[config.mk]
export PLATFORM = asap7
export DESIGN_NAME = id_ex_pipeline_register
export DESIGN_NICKNAME = d
export VERILOG_FILES = /design/src/rtl/id_ex_pipeline_register.sv
export SDC_FILE = /design/constraint.sdc
export NUM_CORES = 1
export LEC_CHECK = 0
export BUFFER_PORTS_ARGS = -buffer_cell BUFx2_ASAP7_75t_R
export CAP_MARGIN = 20
export CORE_AREA = 1 1 16.7 10.7
export CORNER = TC
export CTS_BUF_LIST = BUFx8_ASAP7_75t_R
export DETAILED_ROUTE_END_ITERATION = 7
export DIE_AREA = 0 0 17.7 11.7
export PLACE_DENSITY = 0.91
export SLEW_MARGIN = 20
export SYNTH_ARGS = -nofsm -noshare
export SYNTH_HDL_FRONTEND = slang
export SYNTH_SLANG_ARGS = --single-unit
[constraint.sdc]
# times in ps, capacitances in fF
create_clock -name clk -period 283 [get_ports clk]
set_input_delay 42.45 -clock clk [delete_from_list [all_inputs] [get_ports clk]]
set_output_delay 42.45 -clock clk [all_outputs]
set_load 3 [all_outputs]
[src/rtl/id_ex_pipeline_register.sv]
// ID/EX pipeline register: captures decode controls, operands and register fields,
// and inserts a bubble on a taken-branch flush or a load-use hazard.
module id_ex_pipeline_register #(
   parameter int B = 32
) (
   input  logic         clk,
   input  logic         reset,
   input  logic         flush_in,
   input  logic         wb_RegWrite_in,
   input  logic         wb_MemtoReg_in,
   input  logic         m_Branch_in,
   input  logic         m_MemRead_in,
   input  logic         m_MemWrite_in,
   input  logic         ex_RegDst_in,
   input  logic         ex_ALUOp0_in,
   input  logic         ex_ALUOp1_in,
   input  logic         ex_ALUSrc_in,
   input  logic [B-1:0] pc_next_in,
   input  logic [B-1:0] reg_data1_in,
   input  logic [B-1:0] reg_data2_in,
   input  logic [B-1:0] sign_ext_in,
   input  logic [4:0]   rs_in,
   input  logic [4:0]   rt_in,
   input  logic [4:0]   rd_in,
   output logic         wb_RegWrite_out,
   output logic         wb_MemtoReg_out,
   output logic         m_Branch_out,
   output logic         m_MemRead_out,
   output logic         m_MemWrite_out,
   output logic         ex_RegDst_out,
   output logic         ex_ALUOp0_out,
   output logic         ex_ALUOp1_out,
   output logic         ex_ALUSrc_out,
   output logic [B-1:0] pc_next_out,
   output logic [B-1:0] reg_data1_out,
   output logic [B-1:0] reg_data2_out,
   output logic [B-1:0] sign_ext_out,
   output logic [4:0]   rs_out,
   output logic [4:0]   rt_out,
   output logic [4:0]   rd_out,
   output logic         valid_out,
   output logic         stall_out
);

   logic bubble;

   // A lw in EX whose destination (rt) is read by the ID instruction; $zero never hazards.
   assign stall_out = m_MemRead_out & valid_out & (rt_out != 5'd0) &
                      ((rt_out == rs_in) | (rt_out == rt_in));

   assign bubble = flush_in | stall_out;

   // NOTE: registered state uses non-blocking assignments so every flop samples pre-edge values.
   always_ff @(posedge clk) begin
      if (reset) begin
         wb_RegWrite_out <= 1'b0;
         wb_MemtoReg_out <= 1'b0;
         m_Branch_out    <= 1'b0;
         m_MemRead_out   <= 1'b0;
         m_MemWrite_out  <= 1'b0;
         ex_RegDst_out   <= 1'b0;
         ex_ALUOp0_out   <= 1'b0;
         ex_ALUOp1_out   <= 1'b0;
         ex_ALUSrc_out   <= 1'b0;
         pc_next_out     <= '0;
         reg_data1_out   <= '0;
         reg_data2_out   <= '0;
         sign_ext_out    <= '0;
         rs_out          <= '0;
         rt_out          <= '0;
         rd_out          <= '0;
         valid_out       <= 1'b0;
      end else begin
         // Data and address fields are don't-care in a bubble, so they load ungated.
         pc_next_out     <= pc_next_in;
         reg_data1_out   <= reg_data1_in;
         reg_data2_out   <= reg_data2_in;
         sign_ext_out    <= sign_ext_in;
         rs_out          <= rs_in;
         rt_out          <= rt_in;
         rd_out          <= rd_in;
         if (bubble) begin
            wb_RegWrite_out <= 1'b0;
            wb_MemtoReg_out <= 1'b0;
            m_Branch_out    <= 1'b0;
            m_MemRead_out   <= 1'b0;
            m_MemWrite_out  <= 1'b0;
            ex_RegDst_out   <= 1'b0;
            ex_ALUOp0_out   <= 1'b0;
            ex_ALUOp1_out   <= 1'b0;
            ex_ALUSrc_out   <= 1'b0;
            valid_out       <= 1'b0;
         end else begin
            wb_RegWrite_out <= wb_RegWrite_in;
            wb_MemtoReg_out <= wb_MemtoReg_in;
            m_Branch_out    <= m_Branch_in;
            m_MemRead_out   <= m_MemRead_in;
            m_MemWrite_out  <= m_MemWrite_in;
            ex_RegDst_out   <= ex_RegDst_in;
            ex_ALUOp0_out   <= ex_ALUOp0_in;
            ex_ALUOp1_out   <= ex_ALUOp1_in;
            ex_ALUSrc_out   <= ex_ALUSrc_in;
            valid_out       <= 1'b1;
         end
      end
   end

endmodule

==> results of run 1 <==
## state kept, by name, indices dropped and copies added (netlist names), 5 cells and up
name and flops:
rt_out 5, sign_ext_out 32, rd_out 5, reg_data1_out 32, pc_next_out 32, rs_out 5
reg_data2_out 32
## through the flow
stage,total power [mW],TNS [ps],hold slack [ps]
2_1_floorplan,0.787,0,44.3
3_3_place_gp,0.865,0,61.4
3_5_place_dp,0.868,0,62.8
4_1_cts,1.37,-37.6,0.438
5_1_grt,1.40,-45.7,0.765
6_report,1.36,-40.2,3.03
## what timing repair did
| action | 4_1_cts | 5_1_grt |
|---|---|---|
| hold buffers | 145 | 2 |
| setup buffers | 1 | 1 |
| hold endpoints to repair | 145 | 2 |
| resized for setup | 1 | 2 |
| pin swaps | 2 | 5 |
| setup endpoints to repair | 1 | 1 |
## synthesized netlist by cell type, types with 2 or more instances
| library cell | instances |
|---|---|
| OR5x1 | 2 |
| AND3x2 | 8 |
| DFFHQNx1 | 153 |
| BUFx2 | 15 |
| XNOR2x2 | 10 |
| INVx1 | 155 |
| AND2x2 | 143 |
## critical path: stages (launching register included)
cell	delay [ps]
DFFHQNx1	71
XNOR2x2	42
OR5x1	46
AO21x2	31
INVx2	9
BUFx6f	17
## metal layers
layer / global-route usage [%] / up-vias
M2: 19.2 / 2503
M7: 0 / -
M5: 5.68 / 0
M4: 7.21 / 180
M3: 22.9 / 499
M6: 0 / 0
M1: - / 2264
## path summary, 6_finish.rpt
check	endpoint	slack, ps	depth (start not counted)
setup / recovery	stall_out	-40	5
setup reg to reg	m_MemWrite_out	35	5
hold reg to reg	m_Branch_out	136	4
hold / removal	rs_out[0]	3	2
## logic make-up (layout without fill, tap and decap cells)
kind of cell | count (synthesis) | in the layout | share of synthesized area [%]
AO/OA/AOI/OAI | 1 | 1 | 0.149
XOR/XNOR | 10 | 10 | 2.34
buffers and inverters | 171 | 646 | 11.7
flip-flops | 153 | 153 | 65.2
AND/OR/NAND/NOR | 158 | 158 | 20.6
## placed cells by master (no fill, tap or decap), drive strengths merged
cell type  netlist  routed
OR3              1       1
AO21             1       1
AND2           144     144
DFFHQN         153     153
AND5             1       1
INV            155     165
BUF             16     477
OR5              2       2
AND3             9       9
XNOR2           10      10
NOR2             1       1
CKINVDC          0       4
## report_power, final
part / internal [mW] / total, mW / switching [mW]
clock network: 0.228 / 0.478 / 0.251
logic: 0.121 / 0.215 / 0.0939
registers: 0.660 / 0.672 / 0.0113
total: 1.01 / 1.36 / 0.356
## area by class of cell
type                       instances  area [µm²]  area share [%]
clock buffer                      17        2.97            2.75
clock inverter                    14        2.04            1.89
tap                               70        2.04            1.89
timing repair buffer             460        33.8            31.3
multi-input combinational        169        15.8            14.6
inverter                         155        6.82            6.31
sequential                       153        44.6            41.3
==> metrics, run 1 <==
status complete, but fails checks; failing checks negative setup slack; Hold Path Class in -> reg; placed cell count approximately 860; wirelength, routed ~1.9 mm; htree depth 4; Synth Warn # 1; DR pass1 iterations 2; vias per inst 5.25; Port-buffer cells roughly 300; Worst-Skew Late Latency between 60 and 70 ps; Setup WS post-layout -40.2 ps; clk sinks about 150; TritonCTS Buffers 17; syn avg cell area ~0.14 µm²; Max Clock Freq around 3.1 GHz; routed wl M4 between 300 and 400 µm; Layout Cells excl Fill between 1000 and 1500; Min Clock Period, post-route approximately 320 ps; row cnt 35; GP Congestion about 0.56; critical path arrival 281 ps; GR Overflow Total 0; Max clock buf depth 2; gr usage total 11.1%; post-place instance area 92.1 µm²; largest net degree at the start of global routing a little under 60; final instance area between 100 and 150 µm²; Die X approximately 18 µm; Leakage 95.8 nW; DR WL M3 between 800 and 900 µm; DR iter-0 viols about 70; crit path from rt_out[1]; layout cell share with drive strength beyond 1 between 60% and 70%; Setup crit end kind output pin; Final HPWL DP roughly 1.3 mm; Clock Tree Root BUFx8; FF-to-FF Start rt_out[1]; Maximum Capacitance Violations 0; DIE AREA 207 µm²; Finish-stage setup viols 1; Synth cell types 14; WL/cell between 1.5 and 2 µm; Worst-path clk slew between 20 and 25 ps; pwr dens roughly 13000 nW/µm²; io pins between 300 and 400; Slew Viols, Final 0; sequential share of the synthesized area ~65%; synthesis-to-layout area growth 58.0%; filler cell count between 500 and 600; routed length on M2 approximately 540 µm; VDD IR max roughly 5.6 mV; dpl ws between 30 and 40 ps; # DRC 0; Crit path required time 241 ps; Setup CP Type reg -> out; Post-Syn Area approximately 68 µm²; Worst slew margin just under 70%; hold path start rs_in[0]; #FFs+latches synth 153; Synth Net Count 648; top cells by area, synth DFFHQNx1 65%, AND2x2 18%, INVx1 9.9%; Util after Layout between 70% and 80%; top sig layer M5; cells after synthesis 493; diode count 0; CTS tree done; via count between 5000 and 6000; critical path launch point type flip-flop; asr flop ratio synth 0%; Antenna Nets Post-Route 0; vias in the first global route a little under 6000; area of the core 148 µm²; Final nets ~1100; Yosys top cell area share about two thirds; worst slew pin tran around 100 ps; Setup Skew about 5.6 ps; ratio of final minimum period to clock period 114%; area leader, netlist DFFHQNx1; die height between 10 and 15 µm; Hold Violations, Final 0; Worst Path Max Fanout 4; RSZ-0062 raised after global routing yes; first-pass GRT wire length between 2 and 3 mm; Synth Flop Type DFFHQNx1; Initial Utilization 46.2%
No activity file was read; power rests on OpenSTA's default activity.
==> run 2, diff against run 1 <==
--- a/config.mk
+++ b/config.mk
@@ -7,12 +7,12 @@
 export LEC_CHECK = 0
 export BUFFER_PORTS_ARGS = -buffer_cell BUFx2_ASAP7_75t_R
 export CAP_MARGIN = 20
-export CORE_AREA = 1 1 16.7 10.7
+export CORE_AREA = 1 1 16.4 10.5
 export CORNER = TC
-export CTS_BUF_LIST = BUFx8_ASAP7_75t_R
+export CTS_BUF_LIST = BUFx4_ASAP7_75t_R BUFx8_ASAP7_75t_R BUFx16f_ASAP7_75t_R
 export DETAILED_ROUTE_END_ITERATION = 7
-export DIE_AREA = 0 0 17.7 11.7
-export PLACE_DENSITY = 0.91
+export DIE_AREA = 0 0 17.4 11.5
+export PLACE_DENSITY = 0.94
 export SLEW_MARGIN = 20
 export SYNTH_ARGS = -nofsm -noshare
 export SYNTH_HDL_FRONTEND = slang
==> constraint.sdc (replaced) <==
# times in ps, capacitances in fF
create_clock -name clk -period 400 [get_ports clk]
set_input_delay 60 -clock clk [delete_from_list [all_inputs] [get_ports clk]]
set_output_delay 60 -clock clk [all_outputs]
set_load 3 [all_outputs]
==> metrics, run 2 (synthesized netlist as in run 1, its figures left out) <==
status finished, final reports clean; Worst R2R End wb_MemtoReg_out; worst hold stages 4 (+2); Die X 17.4 µm (-1.7%); CTS tree done; top sig layer M5; DR iter-0 viols 99 (+43%); GP Congestion 0.581 (+3.8%); Final nets 1267 (+14%); Clock Tree Root BUFx4; die height 11.5 µm (-1.7%); Antenna Nets Post-Route 0 (unchanged); Slew Viols, Final 0 (unchanged); FF-to-FF Start rt_out[4]; Final HPWL DP 1.27 mm (-2.3%); WHS Endpoint ex_ALUOp0_out; R2R depth 5 (unchanged); Setup Skew 8.36 ps (+2.72 ps); largest net degree at the start of global routing 66 (+14%); DR WL M3 1.26 mm (+46%); VDD IR max 5.50 mV (-1.0%); Max clock buf depth 2 (unchanged); Max Clock Freq approximately 2.5 GHz; WL/cell 2.10 µm (+16%); TritonCTS Buffers 17 (unchanged); htree depth 4 (unchanged); post-place instance area 91.9 µm² (-0.16%); wirelength, routed 2.51 mm (+33%); Finish-stage setup viols 0 (-1); # DRC 0 (unchanged); vias per inst 5.59 (+6.5%); vias in the first global route 6119 (+2.7%); io pins 309 (unchanged); most frequent cells in the layout 612 x BUFx2, 154 x INVx1, 153 x DFFHQNx1, 143 x AND2x2, 19 x BUFx16f; post-cts resize count 0 (-1); routed length on M2 688 µm (+28%); area of the core 141 µm² (-4.9%); Setup WS post-layout 4.55 ps (+44.8 ps); Worst-Skew Late Latency 105 ps (+42 ps); GR Overflow Total 0 (unchanged); Port-buffer cells 308 (unchanged); Min Clock Period, post-route a little under 400 ps; Worst-path clk slew 16 ps (-4 ps); routed wl M4 388 µm (+27%); critical path arrival 335 ps (+55 ps); Hold Violations, Final 0 (unchanged); diode count 0 (unchanged); total power 1.25 mW (-8.6%); Setup CP Type reg -> out; synthesis-to-layout area growth 79.1%; DR pass1 iterations 4 (+2); DIE AREA 200 µm² (-3.4%); layout cell share with drive strength beyond 1 72.2% (+4.6 points); first-pass GRT wire length 3.14 mm (+8.6%); hold path start ex_ALUOp0_in; Worst Path Max Fanout 4 (unchanged); gr usage total 12.5% (+1.4 points); row cnt 34 (-2.9%); via count 6667 (+22%); Maximum Capacitance Violations 0 (unchanged); pwr dens 10200 nW/µm² (-19%); Hold Path Class in -> reg; Crit path required time 340 ps (+99 ps); ratio of final minimum period to clock period 98.9%; worst slew pin tran 136 ps (+32.8 ps); critical path launch point type flip-flop; final instance area 123 µm² (+13%); commonest non-fill, non-tap cell in the layout BUFx2; dpl ws 101 ps (+70.9 ps); Initial Utilization 48.6% (+2.4 points); clk sinks 153 (unchanged); Worst slew margin 57.6% (-10 points); Setup crit end kind output pin; Register-to-Register Setup Slack 144 ps (+109 ps); Leakage 112 nW (+17%)
run 2: changes by cell type in the layout (fill, tap and decap cells not counted), moves of 2 or more:
cell     delta
INVx6       +2
BUFx16f    +19
BUFx8      -15
INVx4       -3
INVx2       -2
BUFx2     +158
run 2: repair_timing:
item,4_1_cts,5_1_grt
hold buffers,178,126
hold endpoints to repair,152,63
setup endpoints to repair,1,1
setup buffers,1,1
pin swaps,1,0
run 2: stage by stage:
stage                     instances  setup TNS [ps]  utilization (%)  hold WS (ps)
after global routing           1193          -0.119             87.0          3.76
after CTS                      1066               0             80.4         -25.5
final                          1193               0             87.0          6.02
after global placement          855               0             65.3          79.2
after detailed placement        855               0             65.3          79.3
after floorplan                 493               0                -          61.9
run 2: worst max path at each step:
stage | start | end | cells past startpoint | slack (ps)
after floorplan | rt_out[2] | stall_out | 5 | 128
after detailed placement | rs_in[2] | stall_out | 6 | 101
after global placement | rs_in[2] | stall_out | 6 | 102
after global routing | rt_out[4] | stall_out | 5 | -0.1
after CTS | rt_out[3] | stall_out | 5 | 13
final | rt_out[4] | stall_out | 5 | 5
run 2: cell type report:
| class | instances | area, µm² |
|---|---|---|
| Timing Repair Buffer | 616 | 45.1 |
| Sequential cell | 153 | 44.6 |
| Fill cell | 394 | 18.3 |
| Multi-Input combinational cell | 169 | 15.8 |
| Inverter | 155 | 6.81 |
| Clock buffer | 22 | 6.55 |
| Tap cell | 68 | 1.98 |
| Clock inverter | 10 | 1.69 |
run 2: critical path, stage by stage (launching register included):
cell and delay [ps]:
DFFHQNx1 70, XNOR2x2 45, OR5x1 48, AO21x2 31, INVx1 11, BUFx2 24
run 2: power breakdown:
group	switching, mW	internal, mW
clock network	0.222	0.365
logic	0.0776	0.105
registers	0.00945	0.469
run 2: routing by layer:
layer	up-vias	track usage, %
M1	2577	-
M2	3281	21.9
M3	622	25.7
M4	187	8.41
M5	0	5.61
M6	0	0
M7	-	0
==> run 3, diff against run 2 <==
==> constraint.sdc (replaced) <==
# times in ps, capacitances in fF
create_clock -name clk -period 400 [get_ports clk]
set_input_delay 20 -clock clk [delete_from_list [all_inputs] [get_ports clk]]
set_output_delay 20 -clock clk [all_outputs]
set_load 3 [all_outputs]
==> metrics, run 3 (synthesized netlist as in run 1, its figures left out) <==
status complete, but fails checks; failing checks negative hold slack; gr usage total 12.8% (+0.32 points); switch share 25.2% (+0.52 points); largest net degree at the start of global routing 80 (+21%); Flop pwr share 37.2% (-1.1 points); TritonCTS Buffers 17 (unchanged); Setup crit end kind output pin; Hold Path Class in -> reg; placed cell count 854 (-0.12%); Die X 17.4 µm (unchanged); Worst Path Max Fanout 11 (+7); Crit path required time 380 ps (+40 ps); io pins 309 (unchanged); wirelength, routed 3.00 mm (+19%); total power 1.29 mW (+3.1%); worst path cell trace XNOR2x2 > OR5x1 > AO21x2 > INVx1 > BUFx2; Comb power frac 15.6% (+1.0 points); Port-buffer cells 308 (unchanged); via count 7454 (+12%); vias per inst 5.81 (+4.0%); synthesis-to-layout area growth 89.3%; Hold Violations, Final 153 (+153); Post-CTS Hold Buffers 180 (+1.1%); first-pass GRT wire length 3.19 mm (+1.5%); ratio of final minimum period to clock period 93.5% (-5.3 points); Final nets 1356 (+7.0%); die height 11.5 µm (unchanged); RSZ-0062 raised after global routing no; Antenna Nets Post-Route 0 (unchanged); Hold Worst Slack -64.8 ps (-70.8 ps); commonest non-fill, non-tap cell in the layout BUFx2; DR iter-0 viols 131 (+32%); vias in the first global route 6143 (+0.39%); Switch Pwr 0.325 mW (+5.3%); worst slew pin tran 175 ps (+39.2 ps); Final HPWL DP 1.31 mm (+3.0%); Worst-path clk slew 16 ps (about the same); GR Overflow Total 0 (unchanged); row cnt 34 (unchanged); Slew Viols, Final 0 (unchanged); Layout Cells excl Fill 1282 (+7.5%); most frequent cells in the layout 704 x BUFx2, 154 x INVx1, 153 x DFFHQNx1, 143 x AND2x2, 20 x BUFx16f; Worst-Skew Late Latency 105 ps (about the same); Worst slew margin 45.3% (-12 points); # DRC 0 (unchanged); Leakage 121 nW (+7.4%); Finish-stage setup viols 0 (unchanged); diode count 0 (unchanged); Setup Skew 7.45 ps (-0.904 ps); Clock Tree Root BUFx4; CTS tree done; Maximum Capacitance Violations 0 (unchanged); Worst path max stage delay 70 ps (about the same); clk sinks 153 (unchanged); htree depth 4 (unchanged); post-cts resize count 0 (unchanged); cell internal pwr 0.961 mW (+2.4%); filler cell count 358 (-9.1%); Crit-path slowest cell DFFHQNx1; Setup CP Type reg -> out; WL/cell 2.34 µm (+11%); Post-CTS Setup Bufs 0 (-1); Initial Utilization 48.6% (unchanged); Max Clock Freq 2.67 GHz (+5.7%); Min Clock Period, post-route 374 ps (-21.3 ps); DIE AREA 200 µm² (unchanged); critical path launch point type flip-flop; GP Congestion 0.569 (-2.1%); pwr dens 9930 nW/µm² (-2.5%); Util after Layout 92.0% (+5.0 points); Clk pwr share 47.2% (+0.2 points); Max clock buf depth 2 (unchanged); DR pass1 iterations 4 (unchanged); area of the core 141 µm² (unchanged); final setup TNS 0 ps (unchanged); layout cell share with drive strength beyond 1 74.2% (+2.0 points); VDD IR max 8.77 mV (+59%); critical path arrival 354 ps (+19 ps)
## run 3: changes by cell type in the layout (fill, tap and decap cells not counted), sizes merged
cell,before,now
INV,162,159
BUF,638,728
CKINVDC,3,5
## run 3: metrics by stage
step	setup WS [ps]	area [µm²]	hold slack [ps]
6_report	25.9	130	-64.8
5_1_grt	20.4	130	-67.8
4_1_cts	38.0	114	-67.2
3_5_place_dp	150	91.9	39.7
3_3_place_gp	154	91.9	39.4
2_1_floorplan	168	68.4	21.9
## run 3: power groups by stage
stage	Combinational [mW]	Sequential (mW)	Clock, mW
after floorplan	0.0683	0.488	0
after global placement	0.123	0.489	0
after detailed placement	0.125	0.490	0
after CTS	0.154	0.477	0.597
after global routing	0.206	0.479	0.620
final	0.201	0.479	0.607
## run 3: critical path: cells and delay by family, from the launching register on
| kind | cells | cell delay [ps] |
|---|---|---|
| compound gates | 1 | 42 |
| xor+xnor | 1 | 43 |
| buf+inv | 2 | 43 |
| flops | 1 | 70 |
| simple gates | 1 | 47 |
## run 3: worst paths after layout
path / slack [ps] / startpoint / end / cells after the start
max: 26 / rt_out[4] / stall_out / 5
min: -65 / sign_ext_in[7] / sign_ext_out[7] / 2
max reg2reg: 139 / rt_out[4] / wb_MemtoReg_out / 5
min reg2reg: 125 / m_MemRead_out / valid_out / 3
## run 3: final cells by class
| class | instances | area, µm² | area share [%] |
|---|---|---|---|
| Clock inverter | 9 | 2.03 | 1.56 |
| Inverter | 155 | 6.81 | 5.26 |
| Tap cell | 68 | 1.98 | 1.53 |
| Timing Repair Buffer | 705 | 51.5 | 39.8 |
| Multi-Input combinational cell | 169 | 15.8 | 12.2 |
| Sequential cell | 153 | 44.6 | 34.4 |
| Clock buffer | 23 | 6.79 | 5.24 |
## run 3: layer usage
metal / part of all wire [%] / wire length [µm] / track usage, %
M2: 26 / 782 / 21.5
M3: 50 / 1480 / 26.0
M4: 17 / 501 / 9.79
M5: 7.5 / 226 / 6.04
M6: 0.033 / 1 / 0
M7: 0 / 0 / 0
